**config.mk**
```make
export PLATFORM = ihp-sg13g2
export DESIGN_NAME = product_accumulator
export DESIGN_NICKNAME = d
export VERILOG_FILES = /design/src/rtl/product_accumulator.sv
export SDC_FILE = /design/constraint.sdc
export NUM_CORES = 1
export LEC_CHECK = 0
export BUFFER_PORTS_ARGS = -buffer_cell sg13g2_buf_4
export CORE_AREA = 20 20 175 178
export DETAILED_ROUTE_END_ITERATION = 10
export DIE_AREA = 0 0 195 198
export PLACE_DENSITY = 0.83
export SLEW_MARGIN = 30
export SYNTH_ARGS = -nofsm -noshare
export SYNTH_HDL_FRONTEND = slang
export SYNTH_SLANG_ARGS = --single-unit
```
**constraint.sdc**
```tcl
create_clock -name clk -period 3.3 [get_ports clk]
set_input_delay 0.495 -clock clk [delete_from_list [all_inputs] [get_ports clk]]
set_output_delay 0.495 -clock clk [all_outputs]
set_load 0.03 [all_outputs]
```
**src/rtl/product_accumulator.sv**
```systemverilog
// Streaming accumulator: sums len unsigned 64-bit products into an ACC_W-bit result.
// Define PRODUCT_ACC_SAT_EN to clamp the sum to all-ones on carry instead of wrapping.
module product_accumulator #(
    parameter int ACC_W = 64,
    parameter int CNT_W = 8
) (
    input  logic             clk,
    input  logic             rst,
    input  logic             start,
    input  logic [CNT_W-1:0] len,
    input  logic [63:0]      product,
    input  logic             prod_valid,
    output logic             prod_ready,
    output logic [ACC_W-1:0] result,
    output logic             res_valid,
    input  logic             res_ready,
    output logic             overflow,
    output logic             busy
);

    typedef enum logic [1:0] {
        IDLE,
        ACC,
        OUT
    } state_t;

    state_t           state;
    state_t           state_nx;
    logic [ACC_W-1:0] acc;
    logic [CNT_W-1:0] cnt;
    logic             ovf;
    logic [ACC_W:0]   sum;
    logic             beat;

    // One spare bit on top captures the carry out of the accumulator
    assign sum  = {1'b0, acc} + {{(ACC_W - 63){1'b0}}, product};
    assign beat = (state == ACC) && prod_valid;

    always_ff @(posedge clk) begin
        if (rst) begin
            state <= IDLE;
        end else begin
            state <= state_nx;
        end
    end

    always_comb begin
        state_nx   = state;
        prod_ready = 1'b0;
        res_valid  = 1'b0;
        busy       = 1'b1;
        unique case (state)
            IDLE: begin
                busy = 1'b0;
                if (start) begin
                    state_nx = (len == '0) ? OUT : ACC;
                end
            end
            ACC: begin
                prod_ready = 1'b1;
                if (prod_valid && cnt == CNT_W'(1)) begin
                    state_nx = OUT;
                end
            end
            OUT: begin
                res_valid = 1'b1;
                if (res_ready) begin
                    state_nx = IDLE;
                end
            end
            default: state_nx = IDLE;
        endcase
    end

    always_ff @(posedge clk) begin
        if (rst) begin
            acc <= '0;
            cnt <= '0;
            ovf <= 1'b0;
        end else if (state == IDLE && start) begin
            acc <= '0;
            cnt <= len;
            ovf <= 1'b0;
        end else if (beat) begin
            cnt <= cnt - 1'b1;
            ovf <= ovf | sum[ACC_W];
`ifdef PRODUCT_ACC_SAT_EN
            // Once clamped, stay pinned at all-ones for the rest of the run
            acc <= (sum[ACC_W] || ovf) ? '1 : sum[ACC_W-1:0];
`else
            acc <= sum[ACC_W-1:0];
`endif
        end
    end

    assign result   = acc;
    assign overflow = ovf;

endmodule

```
**ihp-sg13g2_excerpts/config.mk**
```make
# Some lines of ihp-sg13g2/config.mk
# A value set with ?= is a default, which the design's own settings replace.
export DONT_USE_CELLS += \
sg13g2_lgcp_1 \
sg13g2_sighold \
sg13g2_slgcp_1 \
sg13g2_dfrbp_2
export MIN_ROUTING_LAYER    ?= Metal2
export MAX_ROUTING_LAYER    ?= Metal5
```
**ihp-sg13g2_excerpts/tech.lef**
```lef
# Some lines of ihp-sg13g2/lef/sg13g2_tech.lef
LAYER Metal2
  TYPE ROUTING ;
  DIRECTION VERTICAL ;
  PITCH 0.48 ;
  WIDTH 0.20 ;
END Metal2
LAYER Metal3
  TYPE ROUTING ;
  DIRECTION HORIZONTAL ;
  PITCH 0.42 ;
  WIDTH 0.20 ;
END Metal3
LAYER Metal4
  TYPE ROUTING ;
  DIRECTION VERTICAL ;
  PITCH 0.48 ;
  WIDTH 0.20 ;
END Metal4
LAYER Metal5
  TYPE ROUTING ;
  DIRECTION HORIZONTAL ;
  PITCH 0.42 ;
  WIDTH 0.20 ;
END Metal5
# Some lines of ihp-sg13g2/lef/sg13g2_stdcell.lef
SITE CoreSite
  CLASS CORE ;
  SIZE 0.48 BY 3.78 ;
END CoreSite
```
**ihp-sg13g2_excerpts/setRC.tcl**
```tcl
# Some lines of ihp-sg13g2/setRC.tcl
# Resistance in kohm and capacitance in pF, per um of wire. Final timing uses extracted values instead.
set_layer_rc -layer Metal2 -resistance 2.53519E-03 -capacitance 1.69121E-04
set_layer_rc -layer Metal3 -resistance 1.54329E-03 -capacitance 1.82832E-04
set_layer_rc -layer Metal4 -resistance 6.31424E-04 -capacitance 1.66454E-04
set_layer_rc -layer Metal5 -resistance 6.84051E-04 -capacitance 8.57431E-05
set_wire_rc -signal -resistance 2.07259E-03 -capacitance 1.73072E-04
set_wire_rc -clock -resistance 2.48603E-03 -capacitance 1.44812E-04
```
**ihp-sg13g2_excerpts/cells.lib**
```liberty
/* An excerpt, not the whole library; the values are those that the flow read. It holds, for a
   selection of cell families, the type with the most instances after synthesis of run 1. Some cells
   of the worst setup path after layout of run 1 are included. Delay tables are given for some arcs
   of that path. Where several tables fit an arc's edges, the slowest sets its delay; tables that
   set no delay on this path are left out. The other tables are samples, cut to their first index
   points. Other cells, attributes and tables are omitted. */
/* ihp-sg13g2/lib/sg13g2_stdcell_typ_1p20V_25C.lib */
library (sg13g2_stdcell_typ_1p20V_25C) {
  delay_model : table_lookup;
  capacitive_load_unit (1,pf);
  leakage_power_unit : "1pW";
  time_unit : "1ns";
  voltage_unit : "1V";
  nom_temperature : 25;
  nom_voltage : 1.2;
  operating_conditions (sg13g2_stdcell_typ_1p20V_25C) {
    process : 1;
    temperature : 25;
    voltage : 1.2;
  }
  power_lut_template (POWER_7x7ds1) {
    variable_1 : input_transition_time;
    variable_2 : total_output_net_capacitance;
  }
  lu_table_template (TIMING_DELAY_7x7ds1) {
    variable_1 : input_net_transition;
    variable_2 : total_output_net_capacitance;
  }
  cell (sg13g2_mux2_1) {
    area : 18.144;
    pin (X) {
      direction : "output";
      function : "(!S*A0)+(S*A1)";
      timing () {
        related_pin : "S";
        timing_sense : positive_unate;
        timing_type : combinational;
        when : "(!A0 * A1)";
        cell_fall (TIMING_DELAY_7x7ds1) {
          index_1 ("0.0186, 0.0966, 0.174, 0.3294, 0.6408, 1.263, 2.5074");
          index_2 ("0.001, 0.0234, 0.039, 0.0648, 0.108, 0.18, 0.3");
          values ( \
            "0.108231, 0.174103, 0.210186, 0.268315, 0.364718, 0.52482, 0.791297", \
            "0.13872, 0.20482, 0.241274, 0.299409, 0.395742, 0.555853, 0.822246", \
            "0.160688, 0.228133, 0.264794, 0.323126, 0.419581, 0.579726, 0.846489", \
            "0.194421, 0.265247, 0.302119, 0.360774, 0.4575, 0.617735, 0.884337", \
            "0.242293, 0.319649, 0.357619, 0.416473, 0.513441, 0.673999, 0.940927", \
            "0.305747, 0.394415, 0.434667, 0.494957, 0.591891, 0.752426, 1.01931", \
            "0.392534, 0.498699, 0.543199, 0.606752, 0.705641, 0.86717, 1.13446" \
          );
        }
      }
    }
    pin (A0) {
      direction : "input";
      capacitance : 0.00278055;
    }
    pin (A1) {
      direction : "input";
      capacitance : 0.00288461;
    }
    pin (S) {
      direction : "input";
      capacitance : 0.00505031;
    }
  }
  cell (sg13g2_nand2_1) {
    area : 7.2576;
    cell_leakage_power : 81.2456;
    pin (Y) {
      direction : "output";
      function : "!(A*B)";
    }
    pin (A) {
      direction : "input";
      capacitance : 0.00288593;
    }
    pin (B) {
      direction : "input";
      capacitance : 0.00297812;
    }
  }
  cell (sg13g2_nand4_1) {
    area : 10.8864;
    pin (Y) {
      direction : "output";
      function : "!(A*B*C*D)";
      timing () {
        related_pin : "D";
        timing_sense : negative_unate;
        timing_type : combinational;
        cell_fall (TIMING_DELAY_7x7ds1) {
          index_1 ("0.0186, 0.0966, 0.174, 0.3294, 0.6408, 1.263, 2.5074");
          index_2 ("0.001, 0.0234, 0.039, 0.0648, 0.108, 0.18, 0.3");
          values ( \
            "0.0829563, 0.26089, 0.383439, 0.585524, 0.924268, 1.4886, 2.429", \
            "0.108794, 0.289985, 0.412895, 0.615797, 0.954387, 1.51909, 2.45905", \
            "0.1265, 0.313436, 0.436884, 0.639755, 0.978807, 1.54337, 2.48389", \
            "0.15249, 0.354015, 0.480567, 0.684932, 1.02435, 1.58912, 2.53059", \
            "0.187634, 0.422377, 0.557601, 0.77073, 1.11463, 1.68012, 2.62139", \
            "0.228723, 0.531543, 0.685669, 0.918641, 1.28188, 1.86062, 2.80524", \
            "0.284925, 0.693449, 0.885356, 1.15815, 1.56272, 2.18255, 3.1595" \
          );
        }
      }
    }
    pin (A) {
      direction : "input";
      capacitance : 0.00287103;
    }
    pin (B) {
      direction : "input";
      capacitance : 0.00301034;
    }
    pin (C) {
      direction : "input";
      capacitance : 0.00302907;
    }
    pin (D) {
      direction : "input";
      capacitance : 0.00299934;
    }
  }
  cell (sg13g2_nor2_1) {
    area : 7.2576;
    cell_leakage_power : 82.9235;
    pin (Y) {
      direction : "output";
      function : "!(A+B)";
      internal_power () {
        related_pin : "B";
        rise_power (POWER_7x7ds1) {
          index_1 ("0.0186, 0.0966");
          index_2 ("0.001, 0.0234");
          values ( \
            "0.00214703, 0.00254861", \
            "0.00206685, 0.00230515" \
          );
        }
      }
    }
    pin (A) {
      direction : "input";
      capacitance : 0.00304068;
    }
    pin (B) {
      direction : "input";
      capacitance : 0.00291906;
    }
  }
  cell (sg13g2_o21ai_1) {
    area : 9.072;
    cell_leakage_power : 126.64;
    pin (Y) {
      direction : "output";
      function : "!((A1+A2)*B1)";
      internal_power () {
        related_pin : "B1";
        rise_power (POWER_7x7ds1) {
          index_1 ("0.0186, 0.0966");
          index_2 ("0.001, 0.0234");
          values ( \
            "0.00172614, 0.00224959", \
            "0.00156982, 0.00200902" \
          );
        }
      }
    }
    pin (A1) {
      direction : "input";
      capacitance : 0.00337155;
    }
    pin (A2) {
      direction : "input";
      capacitance : 0.0033406;
    }
    pin (B1) {
      direction : "input";
      capacitance : 0.00320963;
    }
  }
}
```
==> The excerpt's cells in the synthesized netlist of run 1 <==
{ "synth_cell_usage": {"columns": ["lib_cell", "count", "total_area_um2"], "rows": [
  ["nor2_1", 175, 1270.1],
  ["nand2_1", 104, 754.8],
  ["o21ai_1", 101, 916.3],
  ["nand4_1", 16, 174.2],
  ["mux2_1", 10, 181.4],
  ["types not in the excerpt (33)", 738, 10816.6],
  ["total", 1144, 14113.4]
]} }

==> Worst setup path after layout of run 1, arc by arc <==
Extracted parasitics: loads include the wires, and delays are computed at the effective capacitance, not at the whole load.
{ "layout_path_start": {"path_kind": "input to register", "input_arrival_ns": 0.4950} }
{ "layout_path_arcs": {"columns": ["lib_cell", "arc", "edges", "wire_delay_in_ns", "in_slew_ns", "load_cap_pF", "cell_delay_ns", "out_arrival_ns"], "rows": [
  ["buf_4", "A->X", "rise->rise", 0.0000, 0.0001, 0.0176, 0.0745, 0.5695],
  ["or2_1", "B->X", "rise->rise", 0.0001, 0.0332, 0.0094, 0.0833, 0.6529],
  ["nand4_1", "D->Y", "rise->fall", 0.0001, 0.0490, 0.0118, 0.1795, 0.8325],
  ["o21ai_1", "A2->Y", "fall->rise", 0.0001, 0.1605, 0.0050, 0.1359, 0.9685],
  ["nand3_1", "C->Y", "rise->fall", 0.0000, 0.1032, 0.0252, 0.2364, 1.2049],
  ["a221oi_1", "A1->Y", "fall->rise", 0.0009, 0.2274, 0.0283, 0.4184, 1.6243],
  ["a21oi_1", "A1->Y", "rise->fall", 0.0005, 0.4046, 0.0110, 0.1972, 1.8220],
  ["o21ai_1", "A2->Y", "fall->rise", 0.0001, 0.1422, 0.0133, 0.1944, 2.0166],
  ["a21o_1", "A2->X", "rise->rise", 0.0002, 0.1714, 0.0202, 0.2030, 2.2198],
  ["a221oi_1", "A1->Y", "rise->fall", 0.0003, 0.0946, 0.0126, 0.1413, 2.3614],
  ["mux2_1", "S->X", "fall->fall", 0.0001, 0.1212, 0.0074, 0.1646, 2.5261],
  ["o21ai_1", "A2->Y", "fall->rise", 0.0001, 0.0462, 0.0037, 0.0884, 2.6146],
  ["and3_1", "C->X", "rise->rise", 0.0000, 0.0758, 0.0032, 0.1318, 2.7465]
]} }
{ "layout_path_end": {"t_arrival_ns": 2.7465, "required_time_ns": 3.4768, "path_slack_ns": 0.7303} }

==> impl_summary.txt, run 1 <==
----------------------------------------------------
[Timing]
  Total count of hold-check failures in the final report ... 0
  Slew Limit Headroom ... 0.829
  Fmax ... a little under 0.4 GHz
  Final worst slack ... 0.730 ns
  Setup repair after global routing missed its margin ... false
  Pins Over Slew Limit ... 0
  Setup Total Neg Slack ... 0 ns
  Number of setup violations in the final report ... 0
  Worst setup skew after layout ... roughly 0.004 ns
  Final worst-path cycle share ... 0.779
  Max-fanout violation count ... 1
  Transition time at the pin with the least slew margin ... between 0.4 and 0.5 ns
  Shortest clock period the worst path allows after layout ... approximately 2.6 ns

[Worst hold path]
  Worst hold path type ... reg2reg
  Hold Path Depth ... 2

[Final layout]
  Layout Area Growth over Synthesis ... 19.6%
  Net count of the finished layout ... 1401
  Area of all sequential standard cells ... ~0.0037 sq mm
  Number of fill cells in the layout ... approximately 1300
  Final core utilization ... 0.705
  Number of non-filler instances in the completed layout ... 1327
  Final instance area ... 0.0169 sq mm
  Number of antenna repair diodes ... 0
  Ratio of cells with drive above 1 in the final layout ... 0.133
  Area of the multi-input gates ... between 0.009 and 0.01 sq mm

[Clocking]
  Latest clock arrival within the worst-skew pair ... 0.30 ns
  Count of instances resized after the clock tree is built ... 0
  Number of buffers on the longest clock path ... 2
  Number of levels the H-tree was split into ... 4
  Num CTS Buffers ... 17
  TritonCTS clock tree ... done
  Number of post-CTS setup repair buffers ... 0
  Hold Buf Count CTS ... 0
  Root buffer selected by CTS ... buf_8
  Clock sink count ... 75
  Clk pin slew, worst setup/hold paths ... about 0.030 ns

[Detailed routing]
  Wl on Metal2 ... 15500 um
  Via Count ... around 7900
  Highest signal layer in the routed design ... Metal4
  Post-detailed-route via-to-cell ratio ... approximately 6
  Detail Route Antenna Nets ... 0
  Per-cell routed wire length ... roughly 22 um
  DRC viols ... 0
  Amount of wire on Metal4 after detailed routing ... around 1100 um
  Metal3 wire length ... between 10000 and 15000 um
  Wire length after detailed routing ... around 30000 um
  Detailed-router iteration count before antenna repair ... 4
  First-iteration detailed-routing DRC count ... 560

[Floorplan]
  Die Y ... about 200 um
  Ports ... ~150
  Placeable Area ... 0.0240 sq mm
  Die boundary width ... about 200 um
  Effective utilization at floorplan ... 0.589
  Total die area ... between 0.03 and 0.04 sq mm
  Tap cells ... 0
  Placement row count ... 41

[Synth]
  Netlist cell types ... 38
  Most common flop cell mapped by yosys ... dfrbpq_1
  Cell with the most instances after synthesis ... nor2_1
  Register bit count reported by yosys ... 75
  Leading area contributor after synthesis ... dfrbpq_1
  Per-instance average area after synthesis ... between 10 and 15 sq um
  Netlist area before placement ... roughly 0.014 sq mm
  Largest cells by area after synthesis ... dfrbpq_1, nor2_1, xnor2_1
  Synth warnings ... 1
  Top post-synthesis cells by count ... nor2_1, nand2_1, o21ai_1
  Synthesized instance count ... about 1100
  Share of synthesized area occupied by flip-flops and latches ... 0.260
  Portion of synthesized cell area occupied by the leading cell type ... 0.260

[Power]
  Leakage ... about 0.53 uW
  Power density cells ... between 150 and 200 mW/mm^2
  Peak supply drop ... between 4 and 5 mV

[Placement]
  Setup WS pre-CTS ... around 0.47 ns
  Number of buffer cells added on primary ports ... approximately 140
  Placed cell areas ... around 0.016 sq mm
  Routability Congestion ... ~0.54
  DP HPWL ... roughly 24000 um
  DP Cell Count ... around 1300

[Global routing]
  Vias in the first global route ... slightly below 8000
  Total global-route track usage ... 0.103
  GR Overflow Total ... 0
  Global-route wire length before repair ... 47600 um
  Number of antenna violations at the first check in global routing ... 0
  Maximum number of pins on one net before global-route repair ... 17

[Critical path]
  Class of the most critical setup path ... in2reg
  Max FO, Critical Path ... 5
  R2R cell count ... 12
  Startpoint types ... input port
  Required time reported for the critical path endpoint ... between 3 and 4 ns
  Setup crit end kind ... flip-flop
  Arrival time at the worst endpoint ... 2.75 ns

[Outcome]
  Outcome ... complete, but fails checks
  Violated checks ... max-fanout violations

[Job]
  Number of max-cap violations ... 0

----------------------------------------------------
[layer usage]
metal	up-vias	GRT usage
Metal3	215	0.159
Metal4	0	0
Metal2	3490	0.267
Metal1	4218	-
Metal5	-	0
[flip-flops by register name (all words and copies together) (netlist names)]
signal / count
cnt: 8
overflow: 1
result: 64
state: 2
[final cells by class]
type | instances | share of cell area
tie cells | 75 | 0.0322
inverters | 59 | 0.0190
flip-flops and latches | 75 | 0.218
clock buffers | 17 | 0.0444
multi-input cells | 914 | 0.545
clock inverters | 5 | 0.00161
repair buffers | 182 | 0.140
[critical path, cell delays in order]
cell,delay [ns]
buf_4,0.07
or2_1,0.08
nand4_1,0.18
o21ai_1,0.14
nand3_1,0.24
a221oi_1,0.42
a21oi_1,0.20
o21ai_1,0.19
a21o_1,0.20
a221oi_1,0.14
mux2_1,0.16
o21ai_1,0.09
and3_1,0.13
[cells by family after synthesis]
family	share of synthesized area
other	0.000514
AND/OR/NAND/NOR	0.323
multiplexers	0.0129
XOR/XNOR	0.123
flip-flops	0.260
buffers and inverters	0.0873
AO/OA/AOI/OAI	0.193
[path summary, 6_finish.rpt]
| path | from | to | slack [ns] |
|---|---|---|---|
| max reg2reg | result[6]$_SDFFE_PP0P_ | result[62]$_SDFFE_PP0P_ | 0.73 |
| max | product[6] | result[62]$_SDFFE_PP0P_ | 0.73 |
| min | result[24]$_SDFFE_PP0P_ | result[24]$_SDFFE_PP0P_ | 0.34 |
| min reg2reg | result[24]$_SDFFE_PP0P_ | result[24]$_SDFFE_PP0P_ | 0.34 |
[power breakdown]
| part | switching (uW) | total, uW | internal, uW |
|---|---|---|---|
| Clock | 315 | 1050 | 730 |
| Sequential | 46.6 | 1350 | 1300 |
| Combinational | 325 | 571 | 246 |
[layout by cell type (no fill, tap or decap), drive strengths merged, types with 10 or more instances in the layout]
master	n
or2	32
a21oi	73
nor3	42
a221oi	30
o21ai	101
a22oi	22
or3	16
or4	11
dfrbpq	75
tiehi	75
and3	12
nor4	19
xnor2	86
nand4	16
nand2	104
nand2b	16
xor2	34
inv	64
nor2	175
nor2b	13
nand3	26
and2	32
a21o	34
mux2	10
buf	199
[through the flow]
stage	hold slack (ns)	power (uW)
2_1_floorplan	0.335	1750
3_3_place_gp	0.325	1910
3_5_place_dp	0.339	1930
4_1_cts	0.348	2980
5_1_grt	0.373	3090
6_report	0.343	2970
No activity file was read; power rests on OpenSTA's default activity.
==> inputs of run 2 (changes only) <==
==> constraint.sdc (replaced) <==
create_clock -name clk -period 2.44 [get_ports clk]
set_input_delay 0.366 -clock clk [delete_from_list [all_inputs] [get_ports clk]]
set_output_delay 0.366 -clock clk [all_outputs]
set_load 0.03 [all_outputs]
==> impl_summary.txt, run 2 (synthesized netlist as in run 1, its figures left out) <==
----------------------------------------------------
[Timing]
  Total count of hold-check failures in the final report ... 0 (unchanged)
  Slew Limit Headroom ... 0.848 (+0.0188)
  Number of setup violations in the final report ... 0 (unchanged)
  Pins Over Slew Limit ... 0 (unchanged)
  Worst setup skew after layout ... 0.00444 ns (+0.000544 ns)
  Max-fanout violation count ... 1 (unchanged)
  Fmax ... 0.442 GHz
  Final worst-path cycle share ... 0.927
  Setup Total Neg Slack ... 0 ns (unchanged)
  Transition time at the pin with the least slew margin ... 0.382 ns (-0.0473 ns)
  Shortest clock period the worst path allows after layout ... around 2.3 ns

[Detailed routing]
  Per-cell routed wire length ... 22.1 um (-1.3%)
  DRC viols ... 0 (unchanged)
  Wire length after detailed routing ... 30500 um (+2.7%)
  Detailed-router iteration count before antenna repair ... 5 (+1)
  Detail Route Antenna Nets ... 0 (unchanged)
  First-iteration detailed-routing DRC count ... 458 (-18%)
  Post-detailed-route via-to-cell ratio ... 5.92 (-0.82%)
  Via Count ... 8172 (+3.1%)

[Critical path]
  Setup crit end kind ... flip-flop
  Class of the most critical setup path ... reg2reg
  Cell family with most CP delay ... simple AND/OR/NAND/NOR gates
  List of cells traversed by the critical path ... xor2_1 > nand4_1 > buf_2 > buf_1 > nor4_1 > or4_1 > buf_2 > a21oi_2 > o21ai_1 > a21oi_1 > a21o_1 > or3_1 > a21oi_2
  Startpoint types ... flip-flop
  Required time reported for the critical path endpoint ... 2.61 ns (-0.87 ns)
  Arrival time at the worst endpoint ... 2.43 ns (-0.32 ns)
  Largest stage delay on the critical path ... 0.33 ns (-0.09 ns)
  Critical path buffer and inverter count ... 3 (+2)
  Crit path max-delay cell type ... nor4_1
  Max FO, Critical Path ... 7 (+2)

[Clocking]
  Latest clock arrival within the worst-skew pair ... 0.30 ns (about the same)
  Num CTS Buffers ... 17 (unchanged)
  Root buffer selected by CTS ... buf_8
  Clk pin slew, worst setup/hold paths ... 0.03 ns (about the same)
  Number of buffers on the longest clock path ... 2 (unchanged)
  TritonCTS clock tree ... done
  Hold Buf Count CTS ... 0 (unchanged)
  Number of levels the H-tree was split into ... 4 (unchanged)
  Clock sink count ... 75 (unchanged)

[Global routing]
  Maximum number of pins on one net before global-route repair ... 17 (unchanged)
  Global-route wire length before repair ... 48100 um (+1.0%)
  GR Overflow Total ... 0 (unchanged)
  Number of antenna violations at the first check in global routing ... 0 (unchanged)
  Vias in the first global route ... 7960 (+2.7%)
  Total global-route track usage ... 0.104 (+0.00106)

[Final layout]
  Number of fill cells in the layout ... 1209 (-4.4%)
  Commonest non-fill, non-tap cells in the layout ... nor2_1, buf_4, nand2_1
  Commonest non-fill, non-tap cell in the layout ... nor2_1
  Number of antenna repair diodes ... 0 (unchanged)
  Net count of the finished layout ... 1454 (+3.8%)
  Layout Area Growth over Synthesis ... 22.9%
  Flip-flop count of the largest register, all copies and words added ... 64 (unchanged)
  Ratio of cells with drive above 1 in the final layout ... 0.143 (+0.0108)

[Power]
  Overall Power ... 4040 uW (+36%)
  Share of total power in sequential cells ... 0.453 (-0.002)
  Leakage ... 0.514 uW (-3.3%)
  Reported net switching power ... 940 uW (+37%)
  Power density cells ... 233 mW/mm^2 (+32%)
  Clock network fraction of total power ... 0.351 (about the same)
  Part of the total power dissipated in combinational logic ... 0.196 (+0.004)
  Switching power as a share of total power ... 0.233 (+0.00138)
  Internal ... 3100 uW (+36%)
  Peak supply drop ... 9.14 mV (+110%)

[Floorplan]
  Total die area ... 0.0386 sq mm (unchanged)
  Tap cells ... 0 (unchanged)
  Placement row count ... 41 (unchanged)
  Die Y ... 198 um (unchanged)
  Die boundary width ... 195 um (unchanged)
  Placeable Area ... 0.0240 sq mm (unchanged)
  Ports ... 145 (unchanged)
  Effective utilization at floorplan ... 0.589 (unchanged)

[Placement]
  Number of buffer cells added on primary ports ... 144 (unchanged)
  DP HPWL ... 24400 um (+0.12%)
  Routability Congestion ... 0.540 (+0.30%)

[Worst hold path]
  Worst hold path type ... in2reg

[Outcome]
  Violated checks ... max-fanout violations
  Outcome ... complete, but fails checks

[Job]
  Number of max-cap violations ... 0 (unchanged)

----------------------------------------------------
run 2: cell types whose count changed in the layout (fill, tap and decap cells not counted), moves of 2 or more:
cell / delta
nor4_2: +2
dfrbpq_1: -5
nor4_1: -2
buf_1: +43
buf_2: +10
dfrbpq_2: +5
a21oi_2: +2
a21oi_1: -2
run 2: layout make-up:
type	instances	area, sq um	area share
inverters	59	321	0.0185
clock buffers	17	749	0.0432
tie cells	75	544	0.0314
multi-input cells	914	9250	0.533
clock inverters	5	27.2	0.00157
repair buffers	235	2770	0.160
flip-flops and latches	75	3680	0.212
run 2: timing repair:
action,in CTS,in global routing
gates resized for setup,0,17
setup buffers,0,11
endpoints found under the setup margin,0,24
run 2: layer usage:
layer   up-vias  track usage  routed length, um
Metal5        -            0                 29
Metal4        4      0.00291               1100
Metal2     3631        0.261              15900
Metal3      205        0.165              13400
Metal1     4332            -                  -
run 2: through the flow:
step / hold slack (ns) / instances / util / worst slack (ns) / cell area [sq um]
floorplan: 0.335 / 1218 / - / 0.128 / 14700
global placement: 0.328 / 1347 / 0.685 / -0.0360 / 16400
detailed placement: 0.331 / 1347 / 0.685 / -0.0926 / 16400
CTS: 0.197 / 1369 / 0.718 / 0.0672 / 17200
global route: 0.190 / 1380 / 0.724 / -0.000690 / 17300
finish: 0.211 / 1380 / 0.724 / 0.177 / 17300
run 2: worst paths after layout:
kind | startpoint | end | slack [ns] | depth (start not counted)
max | result[28]$_SDFFE_PP0P_ | result[40]$_SDFFE_PP0P_ | 0.18 | 13
min | rst | cnt[3]$_SDFFE_PP0P_ | 0.21 | 2
max reg2reg | result[28]$_SDFFE_PP0P_ | result[40]$_SDFFE_PP0P_ | 0.18 | 13
min reg2reg | result[63]$_SDFFE_PP0P_ | result[63]$_SDFFE_PP0P_ | 0.34 | 2
run 2: worst reg2reg max path, stage by stage, from the launching register on:
cell	delay, ns
dfrbpq_1	0.26
xor2_1	0.17
nand4_1	0.12
buf_2	0.13
buf_1	0.08
nor4_1	0.33
or4_1	0.23
buf_2	0.11
a21oi_2	0.08
o21ai_1	0.19
a21oi_1	0.11
a21o_1	0.13
or3_1	0.14
a21oi_2	0.06
run 2: power by group through the flow:
| stage | clock network [uW] | logic [uW] | registers, uW |
|---|---|---|---|
| floorplan | 0 | 515 | 1850 |
| global placement | 0 | 764 | 1840 |
| detailed placement | 0 | 777 | 1840 |
| CTS | 1440 | 785 | 1830 |
| global route | 1500 | 871 | 1840 |
| finish | 1420 | 792 | 1830 |
